`src/rtl/inst_mem_sync_if.sv`:
```
// Fetch/response/program-load bundle between the fetch stage and the instruction memory.
// master = fetch/loader side, slave = memory side.
interface inst_mem_sync_if #(
    parameter int ADDR_W = 8,
    parameter int DATA_W = 32
);
    logic              req_valid;
    logic              req_ready;
    logic [ADDR_W-1:0] req_addr;
    logic              rsp_valid;
    logic              rsp_ready;
    logic [DATA_W-1:0] rsp_instr;
    logic [1:0]        rsp_fault;
    logic              ld_en;
    logic [ADDR_W-1:0] ld_addr;
    logic [DATA_W-1:0] ld_data;
    logic              ld_err;

    modport master (
        output req_valid, req_addr, rsp_ready, ld_en, ld_addr, ld_data,
        input  req_ready, rsp_valid, rsp_instr, rsp_fault, ld_err
    );

    modport slave (
        input  req_valid, req_addr, rsp_ready, ld_en, ld_addr, ld_data,
        output req_ready, rsp_valid, rsp_instr, rsp_fault, ld_err
    );
endinterface

```
`src/rtl/inst_mem_sync.sv`:
```
// Instruction memory with one-cycle registered fetch response, held under back-pressure,
// plus a program-load write port with alignment/range checking on both ports.
module inst_mem_sync #(
    parameter int                ADDR_W = 8,
    parameter int                DATA_W = 32,
    parameter int                DEPTH  = 64,
    parameter logic [DATA_W-1:0] NOP    = DATA_W'(32'h00000013)
) (
    input  logic              clk,
    input  logic              rst_n,
    inst_mem_sync_if.slave    bus
);
    localparam int OFS  = $clog2(DATA_W / 8);
    localparam int WI_W = ADDR_W - OFS;
    localparam int MI_W = (DEPTH > 1) ? $clog2(DEPTH) : 1;
    localparam logic [WI_W:0] DEPTH_L = (WI_W + 1)'(DEPTH);

    // Bit 0: misaligned, bit 1: word index beyond the array.
    function automatic logic [1:0] addr_fault(input logic [ADDR_W-1:0] addr);
        logic [WI_W:0] widx;
        widx = {1'b0, addr[ADDR_W-1:OFS]};
        return {(widx >= DEPTH_L), (addr[OFS-1:0] != {OFS{1'b0}})};
    endfunction

    function automatic logic [MI_W-1:0] mem_idx(input logic [ADDR_W-1:0] addr);
        return addr[OFS +: MI_W];
    endfunction

    logic [DATA_W-1:0] mem_r [DEPTH];

    logic              rsp_valid_r;
    logic [DATA_W-1:0] rsp_instr_r;
    logic [1:0]        rsp_fault_r;
    logic              ld_err_r;

    logic              req_ready_s;
    logic              accept_s;
    logic [1:0]        req_fault_s;
    logic [1:0]        ld_fault_s;
    logic              ld_ok_s;
    logic [DATA_W-1:0] rd_word_s;

    // Handshake, fault classification and read-data selection.
    always_comb begin
        req_ready_s = 1'b0;
        accept_s    = 1'b0;
        req_fault_s = 2'b00;
        ld_fault_s  = 2'b00;
        ld_ok_s     = 1'b0;
        rd_word_s   = NOP;

        req_ready_s = !rsp_valid_r || bus.rsp_ready;
        accept_s    = bus.req_valid && req_ready_s;
        req_fault_s = addr_fault(bus.req_addr);
        ld_fault_s  = addr_fault(bus.ld_addr);
        ld_ok_s     = bus.ld_en && (ld_fault_s == 2'b00);
        if (req_fault_s == 2'b00) begin
            rd_word_s = mem_r[mem_idx(bus.req_addr)];
        end else begin
            rd_word_s = NOP;
        end
    end

    // Response register: loads on accept, empties when taken without a new accept.
    always_ff @(posedge clk or negedge rst_n) begin
        if (!rst_n) begin
            rsp_valid_r <= 1'b0;
            rsp_instr_r <= {DATA_W{1'b0}};
            rsp_fault_r <= 2'b00;
            ld_err_r    <= 1'b0;
        end else begin
            if (accept_s) begin
                rsp_valid_r <= 1'b1;
                rsp_instr_r <= rd_word_s;
                rsp_fault_r <= req_fault_s;
            end else if (bus.rsp_ready) begin
                rsp_valid_r <= 1'b0;
            end
            ld_err_r <= bus.ld_en && !ld_ok_s;
        end
    end

    // Array write; the read above sees the pre-edge word, giving read-before-write.
    always_ff @(posedge clk) begin
        if (ld_ok_s) begin
            mem_r[mem_idx(bus.ld_addr)] <= bus.ld_data;
        end
    end

    assign bus.req_ready = req_ready_s;
    assign bus.rsp_valid = rsp_valid_r;
    assign bus.rsp_instr = rsp_instr_r;
    assign bus.rsp_fault = rsp_fault_r;
    assign bus.ld_err    = ld_err_r;
endmodule

```
`src/flat_wrapper.sv`:
```
// flat-port wrapper written by rule: the top's interface ports become plain ports
module inst_mem_sync_flat 
#(
    parameter int                ADDR_W = 8,
    parameter int                DATA_W = 32,
    parameter int                DEPTH  = 64,
    parameter logic [DATA_W-1:0] NOP    = DATA_W'(32'h00000013)
)
  (clk, rst_n, bus_req_valid, bus_req_addr, bus_rsp_ready, bus_ld_en, bus_ld_addr, bus_ld_data, bus_req_ready, bus_rsp_valid, bus_rsp_instr, bus_rsp_fault, bus_ld_err);
  inst_mem_sync_if #(.ADDR_W(ADDR_W), .DATA_W(DATA_W)) bus_i ();
  input  logic clk;
  input  logic rst_n;
  input wire logic [$bits(bus_i.req_valid)-1:0] bus_req_valid;
  input wire logic [$bits(bus_i.req_addr)-1:0] bus_req_addr;
  input wire logic [$bits(bus_i.rsp_ready)-1:0] bus_rsp_ready;
  input wire logic [$bits(bus_i.ld_en)-1:0] bus_ld_en;
  input wire logic [$bits(bus_i.ld_addr)-1:0] bus_ld_addr;
  input wire logic [$bits(bus_i.ld_data)-1:0] bus_ld_data;
  output wire logic [$bits(bus_i.req_ready)-1:0] bus_req_ready;
  output wire logic [$bits(bus_i.rsp_valid)-1:0] bus_rsp_valid;
  output wire logic [$bits(bus_i.rsp_instr)-1:0] bus_rsp_instr;
  output wire logic [$bits(bus_i.rsp_fault)-1:0] bus_rsp_fault;
  output wire logic [$bits(bus_i.ld_err)-1:0] bus_ld_err;
  assign bus_i.req_valid = bus_req_valid;
  assign bus_i.req_addr = bus_req_addr;
  assign bus_i.rsp_ready = bus_rsp_ready;
  assign bus_i.ld_en = bus_ld_en;
  assign bus_i.ld_addr = bus_ld_addr;
  assign bus_i.ld_data = bus_ld_data;
  assign bus_req_ready = bus_i.req_ready;
  assign bus_rsp_valid = bus_i.rsp_valid;
  assign bus_rsp_instr = bus_i.rsp_instr;
  assign bus_rsp_fault = bus_i.rsp_fault;
  assign bus_ld_err = bus_i.ld_err;
  inst_mem_sync #(.ADDR_W(ADDR_W), .DATA_W(DATA_W), .DEPTH(DEPTH), .NOP(NOP)) u_core (.clk(clk), .rst_n(rst_n), .bus(bus_i));
endmodule
```
`config.mk`:
```
export PLATFORM = asap7
export DESIGN_NAME = inst_mem_sync_flat
export DESIGN_NICKNAME = d
export VERILOG_FILES = /design/src/rtl/inst_mem_sync_if.sv /design/src/rtl/inst_mem_sync.sv /design/src/flat_wrapper.sv
export SDC_FILE = /design/constraint.sdc
export NUM_CORES = 2
export LEC_CHECK = 0
export BUFFER_PORTS_ARGS = -buffer_cell BUFx2_ASAP7_75t_R
export CORE_UTILIZATION = 30
export CORNER = BC
export CTS_BUF_LIST = BUFx2_ASAP7_75t_R
export CTS_CLUSTER_SIZE = 16
export DETAILED_ROUTE_END_ITERATION = 8
export GPL_ROUTABILITY_DRIVEN = 1
export SLEW_MARGIN = 40
export SYNTH_ARGS = -nofsm -noshare
export SYNTH_HDL_FRONTEND = slang
export SYNTH_SLANG_ARGS = --single-unit
```
`constraint.sdc`:
```
# times in ps, capacitances in fF
create_clock -name clk -period 320 [get_ports clk]
set_clock_uncertainty 20 [all_clocks]
set_input_delay 64 -clock clk [delete_from_list [all_inputs] [get_ports clk]]
set_output_delay 64 -clock clk [all_outputs]
set_load 0.5 [all_outputs]
```
`asap7_excerpts/config.mk`:
```
# From asap7/config.mk (excerpt)
# A value set with ?= is a default, which the design's own settings replace.
export DONT_USE_CELLS          = *x1p*_ASAP7* *xp*_ASAP7*
export DONT_USE_CELLS          += SDF* ICG*
export MIN_ROUTING_LAYER       ?= M2
export MIN_CLK_ROUTING_LAYER   ?= M4
export MAX_ROUTING_LAYER       ?= M7
```
`asap7_excerpts/tech.lef`:
```
# From asap7/lef/asap7_tech_1x_201209.lef (excerpt)
LAYER M2
  TYPE ROUTING ;
  DIRECTION HORIZONTAL ;
  WIDTH 0.018 ;
  PITCH 0.045 0.036 ;
END M2
LAYER M3
  TYPE ROUTING ;
  DIRECTION VERTICAL ;
  PITCH 0.036 ;
  WIDTH 0.018 ;
END M3
LAYER M4
  TYPE ROUTING ;
  DIRECTION HORIZONTAL ;
  PITCH 0.048 ;
  WIDTH 0.024 ;
END M4
LAYER M5
  TYPE ROUTING ;
  DIRECTION VERTICAL ;
  PITCH 0.048 ;
  WIDTH 0.024 ;
END M5
LAYER M6
  TYPE ROUTING ;
  DIRECTION HORIZONTAL ;
  PITCH 0.064 ;
  WIDTH 0.032 ;
END M6
LAYER M7
  TYPE ROUTING ;
  DIRECTION VERTICAL ;
  PITCH 0.064 ;
  WIDTH 0.032 ;
  TYPE ROUTING ;
  DIRECTION VERTICAL ;
END M7
# From asap7/lef/asap7sc7p5t_28_R_1x_220121a.lef (excerpt)
SITE asap7sc7p5t
  CLASS CORE ;
  SIZE 0.054 BY 0.270 ;
END asap7sc7p5t
```
`asap7_excerpts/setRC.tcl`:
```
# From asap7/setRC.tcl (excerpt)
# kohm/um and fF/um, for estimates until the routed wires are extracted.
set_layer_rc -layer M2 -resistance 4.62311E-02 -capacitance 1.84542E-01
set_layer_rc -layer M3 -resistance 3.63251E-02 -capacitance 1.53955E-01
set_layer_rc -layer M4 -resistance 2.03083E-02 -capacitance 1.89434E-01
set_layer_rc -layer M5 -resistance 1.93005E-02 -capacitance 1.71593E-01
set_layer_rc -layer M6 -resistance 1.18619E-02 -capacitance 1.76146E-01
set_layer_rc -layer M7 -resistance 1.25311E-02 -capacitance 1.47030E-01
set_wire_rc -signal -resistance 3.23151E-02 -capacitance 1.73323E-01
set_wire_rc -clock -resistance 5.13971E-02 -capacitance 1.44549E-01
```
`asap7_excerpts/cells.lib`:
```
/* Parts of the Liberty data used for synthesis and timing (excerpt, values as in the source).
   Cells: for some kinds of gate, the type with the most instances after synthesis. It also covers
   part of the worst setup path after synthesis. Delay tables are given for some arcs of that path,
   cut to the rows and columns near its slews and loads. Where several tables fit an arc's edges,
   the slowest sets its delay; tables that set no delay on this path are left out. The other tables
   are samples, cut to their first index points. All files have the units and conditions of the
   first. Other cells, attributes and tables are omitted. */
/* asap7/lib/NLDM/asap7sc7p5t_AO_RVT_FF_nldm_211120.lib.gz */
library (asap7sc7p5t_AO_RVT_FF_nldm_211120) {
  delay_model : table_lookup;
  capacitive_load_unit (1,ff);
  leakage_power_unit : "1pW";
  time_unit : "1ps";
  voltage_unit : "1V";
  nom_temperature : 0;
  nom_voltage : 0.77;
  operating_conditions (PVT_0P77V_0C) {
    process : 1;
    temperature : 0;
    voltage : 0.77;
  }
  cell (AO21x1_ASAP7_75t_R) {
    area : 0.08748;
    leakage_power () {
      value : 82.0151;
    }
    pin (Y) {
      direction : output;
      function : "(A1 * A2) + (B)";
      max_capacitance : 46.08;
    }
    pin (A1) {
      direction : input;
      capacitance : 0.620008;
    }
    pin (A2) {
      direction : input;
      capacitance : 0.634173;
    }
    pin (B) {
      direction : input;
      capacitance : 0.634463;
    }
  }
}
/* asap7/lib/NLDM/asap7sc7p5t_INVBUF_RVT_FF_nldm_220122.lib.gz */
library (asap7sc7p5t_INVBUF_RVT_FF_nldm_211120) {
  lu_table_template (delay_template_7x7_x1) {
    variable_1 : input_net_transition;
    variable_2 : total_output_net_capacitance;
  }
  cell (BUFx2_ASAP7_75t_R) {
    area : 0.0729;
    leakage_power () {
      value : 86.9786;
    }
    pin (Y) {
      direction : output;
      function : "A";
      max_capacitance : 92.16;
    }
    pin (A) {
      direction : input;
      capacitance : 0.577042;
    }
  }
  cell (BUFx6f_ASAP7_75t_R) {
    area : 0.1458;
    pin (Y) {
      direction : output;
      function : "A";
      max_capacitance : 184.32;
      timing () {
        related_pin : "A";
        timing_sense : positive_unate;
        timing_type : combinational;
        cell_fall (delay_template_7x7_x1) {
          index_1 ("5, 10");
          index_2 ("5.76, 11.52");
          values ( \
            "13.293, 16.0337", \
            "14.9841, 17.745" \
          );
        }
      }
    }
    pin (A) {
      direction : input;
      capacitance : 1.33316;
    }
  }
}
/* asap7/lib/NLDM/asap7sc7p5t_OA_RVT_FF_nldm_211120.lib.gz */
library (asap7sc7p5t_OA_RVT_FF_nldm_211120) {
  lu_table_template (delay_template_7x7_x1) {
    variable_1 : input_net_transition;
    variable_2 : total_output_net_capacitance;
  }
  cell (OA211x2_ASAP7_75t_R) {
    area : 0.11664;
    pin (Y) {
      direction : output;
      function : "(A1 * B * C) + (A2 * B * C)";
      max_capacitance : 92.16;
      timing () {
        related_pin : "B";
        timing_sense : positive_unate;
        timing_type : combinational;
        when : "(A1 * A2 * C)";
        cell_fall (delay_template_7x7_x1) {
          index_1 ("10, 20, 40");
          index_2 ("1.44, 2.88, 5.76");
          values ( \
            "27.1545, 30.0301, 34.6137", \
            "30.2822, 33.1619, 37.7473", \
            "37.2423, 40.0897, 44.6696" \
          );
        }
      }
    }
    pin (A1) {
      direction : input;
      capacitance : 0.541166;
    }
    pin (A2) {
      direction : input;
      capacitance : 0.570419;
    }
    pin (B) {
      direction : input;
      capacitance : 0.437017;
    }
    pin (C) {
      direction : input;
      capacitance : 0.447261;
    }
  }
}
/* asap7/lib/NLDM/asap7sc7p5t_SIMPLE_RVT_FF_nldm_211120.lib.gz */
library (asap7sc7p5t_SIMPLE_RVT_FF_nldm_250407) {
  lu_table_template (delay_template_7x7) {
    variable_1 : input_net_transition;
    variable_2 : total_output_net_capacitance;
  }
  cell (AND3x1_ASAP7_75t_R) {
    area : 0.08748;
    pin (Y) {
      direction : output;
      function : "(A * B * C)";
      max_capacitance : 46.08;
      timing () {
        related_pin : "C";
        timing_sense : positive_unate;
        timing_type : combinational;
        cell_rise (delay_template_7x7) {
          index_1 ("10, 20");
          index_2 ("0.72, 1.44");
          values ( \
            "17.804, 20.4043", \
            "19.0026, 21.6116" \
          );
        }
      }
    }
    pin (A) {
      direction : input;
      capacitance : 0.653322;
    }
    pin (B) {
      direction : input;
      capacitance : 0.612447;
    }
    pin (C) {
      direction : input;
      capacitance : 0.645417;
    }
  }
  cell (NAND3x1_ASAP7_75t_R) {
    area : 0.16038;
    pin (Y) {
      direction : output;
      function : "(!A) + (!B) + (!C)";
      max_capacitance : 46.08;
      timing () {
        related_pin : "B";
        timing_sense : negative_unate;
        timing_type : combinational;
        cell_rise (delay_template_7x7) {
          index_1 ("10, 20");
          index_2 ("0.72, 1.44, 2.88");
          values ( \
            "10.8462, 12.8956, 16.8746", \
            "13.9325, 16.2046, 20.2144" \
          );
        }
      }
    }
    pin (A) {
      direction : input;
      capacitance : 1.42068;
    }
    pin (B) {
      direction : input;
      capacitance : 1.38196;
    }
    pin (C) {
      direction : input;
      capacitance : 1.33341;
    }
  }
  cell (NOR2x1_ASAP7_75t_R) {
    area : 0.08748;
    cell_leakage_power : 45.8729;
    leakage_power () {
      value : 45.8729;
    }
    pin (Y) {
      direction : output;
      function : "(!A * !B)";
      max_capacitance : 46.08;
    }
    pin (A) {
      direction : input;
      capacitance : 1.08944;
    }
    pin (B) {
      direction : input;
      capacitance : 1.10419;
    }
  }
}
/* asap7/lib/NLDM/asap7sc7p5t_SEQ_RVT_FF_nldm_220123.lib */
library (asap7sc7p5t_SEQ_RVT_FF_nldm_220123) {
  power_lut_template (passive_power_template_7x1) {
    variable_1 : input_transition_time;
  }
  cell (DFFHQNx1_ASAP7_75t_R) {
    area : 0.2916;
    leakage_power () {
      value : 150.698;
    }
    pin (QN) {
      direction : output;
      function : "IQN";
      max_capacitance : 46.08;
    }
    pin (CLK) {
      direction : input;
      capacitance : 0.52201;
      internal_power () {
        when : "(!D * !QN)";
        fall_power (passive_power_template_7x1) {
          index_1 ("5, 10, 20");
          values ( \
            "0.729938, 0.724046, 0.718802" \
          );
        }
      }
    }
    pin (D) {
      direction : input;
      capacitance : 0.62135;
    }
    ff (IQN,IQNN) {
      clocked_on : "CLK";
      next_state : "!D";
    }
  }
}
```
The excerpt's cells in the synthesized netlist
Cells by type
  AO21x1: count 2174, total area 190.182 µm²
  NOR2x1: count 2051, total area 179.421 µm²
  DFFHQNx1: count 2048, total area 597.197 µm²
  BUFx2: count 1014, total area 73.921 µm²
  OA211x2: count 934, total area 108.942 µm²
  AND3x1: count 68, total area 5.949 µm²
  BUFx6f: count 9, total area 1.312 µm²
  NAND3x1: count 2, total area 0.321 µm²
  other types (26): count 2845, total area 230.102 µm²
  total: count 11145, total area 1387.345 µm²

Cell delays on the worst setup path before layout
No wires, ideal clock.
Start of the path
  path type: input to register
  arrival at the input port: 64.0 ps
Arc by arc
  BUFx6f: pins A->Y, transitions fall->fall, slew at the input 0.0 ps, load 6.47 fF, arc delay 11.9 ps, output arrival 75.9 ps
  BUFx2: pins A->Y, transitions fall->fall, slew at the input 8.9 ps, load 7.11 fF, arc delay 22.3 ps, output arrival 98.2 ps
  BUFx2: pins A->Y, transitions fall->fall, slew at the input 20.5 ps, load 6.34 fF, arc delay 25.0 ps, output arrival 123.2 ps
  BUFx2: pins A->Y, transitions fall->fall, slew at the input 18.8 ps, load 5.56 fF, arc delay 23.5 ps, output arrival 146.8 ps
  OA211x2: pins B->Y, transitions fall->fall, slew at the input 17.0 ps, load 0.61 fF, arc delay 27.7 ps, output arrival 174.4 ps
  OR3x1: pins B->Y, transitions fall->fall, slew at the input 9.2 ps, load 1.34 fF, arc delay 22.3 ps, output arrival 196.7 ps
  NAND3x1: pins B->Y, transitions fall->rise, slew at the input 11.7 ps, load 0.65 fF, arc delay 11.2 ps, output arrival 207.9 ps
  AND3x1: pins C->Y, transitions rise->rise, slew at the input 14.3 ps, load 0.61 fF, arc delay 17.9 ps, output arrival 225.8 ps
  OA222x2: pins C1->Y, transitions rise->rise, slew at the input 8.8 ps, load 0.62 fF, arc delay 24.3 ps, output arrival 250.1 ps
End of the path
  arrival: 250.1 ps
  required time: 285.2 ps
  path slack: 35.1 ps

==> flow_summary.toml <==
[clock_network]
cts-root-buf = "BUFx2_ASAP7_75t_R"
numCtsBuffers = 360
cts_buffer_depth = 4
clkTransAtPathRegs_ps = 20
clock_insertion_delay_at_the_later_pin_of_the_skew_report_ps = 131
clock_sinks = 2083
level_count_of_the_clock_h_tree = 5
postCtsSetupBuffers = 0
cts_tree = "built"

[setup_path]
cp_top_family = "simple AND/OR/NAND/NOR gates"
path_buf_inv = 4
worstPathRequired_ps = 415
startpoint_type = "register"
timing.critical_path.slowest_cell_delay_ps = 45
timing.critical_path.arrival_ps = 395
cp_max_fo = 13
timing.critical_path.cells = "OR2x2, NAND2x1, NOR3x1, BUFx2, BUFx2, AND2x2, BUFx6f, OA21x2, AO221x1, BUFx2"
critPathKind = "reg2reg"
timing.critical_path.slowest_stage_cell = "DFFASRHQNx1_ASAP7_75t_R"
critical_path.most_common_cell = "BUFx2_ASAP7_75t_R"
end_kind = "register"

[place]
placement.cell_area_um2 = 1430
placedCellCount = 11700
dpl.hpwl_mm = 25.8
gp_congestion = 0.575
portBuffers = 88

[finish]
finalNetCount = 11700
finish.instance_area_um2 = 1490
final_cells = 12600
fillerInstances = 21100
final_core_util = 0.324
area_growth_syn_to_layout_pct = 7.68
drive_gt1_frac = 0.258
antenna-diode-count = 0

[logic_synthesis]
ys_async_sr_fraction = 0.0168
syn-instance-count = 11100
postSynthRegisterBits = 2083
synthesis.yosys.warnings = 1
post_synth_main_area_contributors = "DFFHQNx1_ASAP7_75t_R 43%, AO21x1_ASAP7_75t_R 14%, NOR2x1_ASAP7_75t_R 13%"
synth_area_per_cell_um2 = 0.124
postSynth.topFlopCell = "DFFHQNx1_ASAP7_75t_R"
mappedNetlistArea_um2 = 1390
synth.lib_cells_used.distinct = 34
yosys.area.top_type_share = 0.430
synth-seq-area-share = 0.440
synth.largest_area_cell = "DFFHQNx1_ASAP7_75t_R"

[power]
peakVddDrop_mv = 3.60
p_leak_nw = 947
powerDensity_nw_per_um2 = 14200

[routing]
drt-vias-per-instance = 7.89
avgRoutedWirePerCell_um = 3.03
drt-total-wl_mm = 38.2
drtAntennaViolNets = 0
route.vias.total = 99300
dr.first_iter.drc_count = 2546
detail_route.first_pass.iterations = 4
route.detailed.drc = 0

[timing]
slew_limit_headroom = 0.379
timing.final.hold_violations = 0
worstMarginPinSlew_ps = 199
hold_ws_ps = 16.3
slew_viol_final = 0
rsz0062_at_grt = "yes"
fmaxAchievable_mhz = 3330
final.setup.tns_ps = 0
layout_worst_path_cycle_share = 0.939
finalSetupViolations = 0
fin_crit_ps = 301

[global_routing]
global_route.overflow_total = 0
maximum_number_of_pins_on_one_net_before_global_route_repair = 69
grt.total_usage = 0.0897
first_global_vias = 83400
grt_pass1_wl_mm = 53.6

[die]
initial_utilization = 0.301
num_rows = 251
die_area_um2 = 4900
io-pin-count = 90
die_x_um = 70.0
floorplan.die.height_um = 70.0
core_region_area_um2 = 4600

[run]
number_of_max_cap_violations = 0

[run_status]
status = "completed"

[min_path]
holdCritPathClass = "in2reg"
==> path summary, 6_finish.rpt <==
kind,startpoint,end,slack [ps],depth (start not counted)
max,u_core.bus.rsp_valid,u_core.bus.rsp_instr[9],19,10
min,bus_ld_data[27],u_core.mem_r[1][27],16,6
max reg2reg,u_core.bus.rsp_valid,u_core.bus.rsp_instr[9],19,10
min reg2reg,u_core.mem_r[6][15],u_core.mem_r[6][15],25,2
max in group asynchronous,rst_n,u_core.bus.rsp_instr[23],209,9
min in group asynchronous,rst_n,u_core.bus.rsp_instr[20],20,9
==> kinds of logic (layout without fill, tap and decap cells) <==
kind of cell	Yosys count	count (layout)	share of synthesized area
other	2	36	0.0000631
buffers and inverters	2047	2699	0.0890
AOI/OAI and AO/OA	3391	3391	0.242
and+or+nand+nor	3622	3622	0.229
DFF	2083	2083	0.440
==> report_power, final <==
part / internal (mW) / total (mW) / switching (mW)
clock: 2.23 / 5.93 / 3.70
sequential: 11.1 / 11.7 / 0.665
combinational: 1.95 / 3.48 / 1.53
==> synth_stat cells (15+ instances only) <==
library cell and number:
AND2x2_ASAP7_75t_R 111, AND3x1_ASAP7_75t_R 68, AND4x1_ASAP7_75t_R 19, AO21x1_ASAP7_75t_R 2174, AO221x1_ASAP7_75t_R 18, AO32x1_ASAP7_75t_R 29, AO33x2_ASAP7_75t_R 41, AOI211x1_ASAP7_75t_R 15
AOI21x1_ASAP7_75t_R 19, BUFx2_ASAP7_75t_R 1014, BUFx3_ASAP7_75t_R 73, DFFASRHQNx1_ASAP7_75t_R 35, DFFHQNx1_ASAP7_75t_R 2048, INVx1_ASAP7_75t_R 947, NAND2x1_ASAP7_75t_R 1002, NOR2x1_ASAP7_75t_R 2051
OA211x2_ASAP7_75t_R 934, OA21x2_ASAP7_75t_R 85, OA33x2_ASAP7_75t_R 56, OR2x2_ASAP7_75t_R 41, OR3x1_ASAP7_75t_R 290, OR4x1_ASAP7_75t_R 31
==> stage by stage <==
step | setup WS [ps] | total power [mW]
3_3_place_gp | -28.0 | 15.5
3_5_place_dp | -30.0 | 15.5
4_1_cts | 1.48 | 21.2
6_report | 19.4 | 21.2
2_1_floorplan | 35.1 | 15.0
5_1_grt | -3.25 | 21.7
==> worst register-to-register path, stage by stage, from the launching register on <==
cell and delay, ps:
DFFASRHQNx1_ASAP7_75t_R 45, OR2x2_ASAP7_75t_R 20, NAND2x1_ASAP7_75t_R 10, NOR3x1_ASAP7_75t_R 20, BUFx2_ASAP7_75t_R 19, BUFx2_ASAP7_75t_R 21
AND2x2_ASAP7_75t_R 42, BUFx6f_ASAP7_75t_R 37, OA21x2_ASAP7_75t_R 23, AO221x1_ASAP7_75t_R 18, BUFx2_ASAP7_75t_R 13
==> per-layer routing <==
layer	wire, um	global-route usage
M2	15600	0.224
M3	17700	0.176
M4	4190	0.0248
M5	651	0.0117
M6	1	0
M7	0	0
==> placed cells by master, fill, tap and decap left out, drive strengths merged, types with 29 or more instances in the layout <==
| cell type | count |
|---|---|
| AO21 | 2174 |
| NOR2 | 2051 |
| DFFHQN | 2048 |
| BUF | 1693 |
| INV | 1006 |
| NAND2 | 1002 |
| OA211 | 934 |
| OR3 | 290 |
| AND2 | 111 |
| OA21 | 85 |
| AND3 | 68 |
| OA33 | 56 |
| OR2 | 41 |
| AO33 | 41 |
| DFFASRHQN | 35 |
| TIEHI | 35 |
| OR4 | 31 |
| AO32 | 29 |
==> area by class of cell <==
type | count | area (um^2) | area share
tie cells | 36 | 1.57 | 0.00105
multi-input cells | 7013 | 654 | 0.438
well taps | 755 | 22.0 | 0.0147
repair buffers | 1160 | 121 | 0.0813
inverters | 948 | 41.8 | 0.0280
clock buffers | 533 | 38.9 | 0.0260
flip-flops and latches | 2083 | 610 | 0.409
clock inverters | 58 | 3.78 | 0.00253
==> what timing repair did <==
| action | in CTS | in global routing |
|---|---|---|
| endpoints found under the setup margin | 3 | 12 |
| resized for setup | 3 | 13 |
| hold buffers | 266 | 6 |
| gates cloned | 0 | 0 |
| endpoints found under the hold margin | 2117 | 18 |
==> flip-flops by register name (all words and copies together), names as in the netlist <==
register and cells:
u_core.mem_r 2048, u_core.bus.rsp_instr 32, u_core.bus.ld_err 1, u_core.bus.rsp_fault 1, u_core.bus.rsp_valid 1
Note: power is estimated with default switching activity, not from simulation.
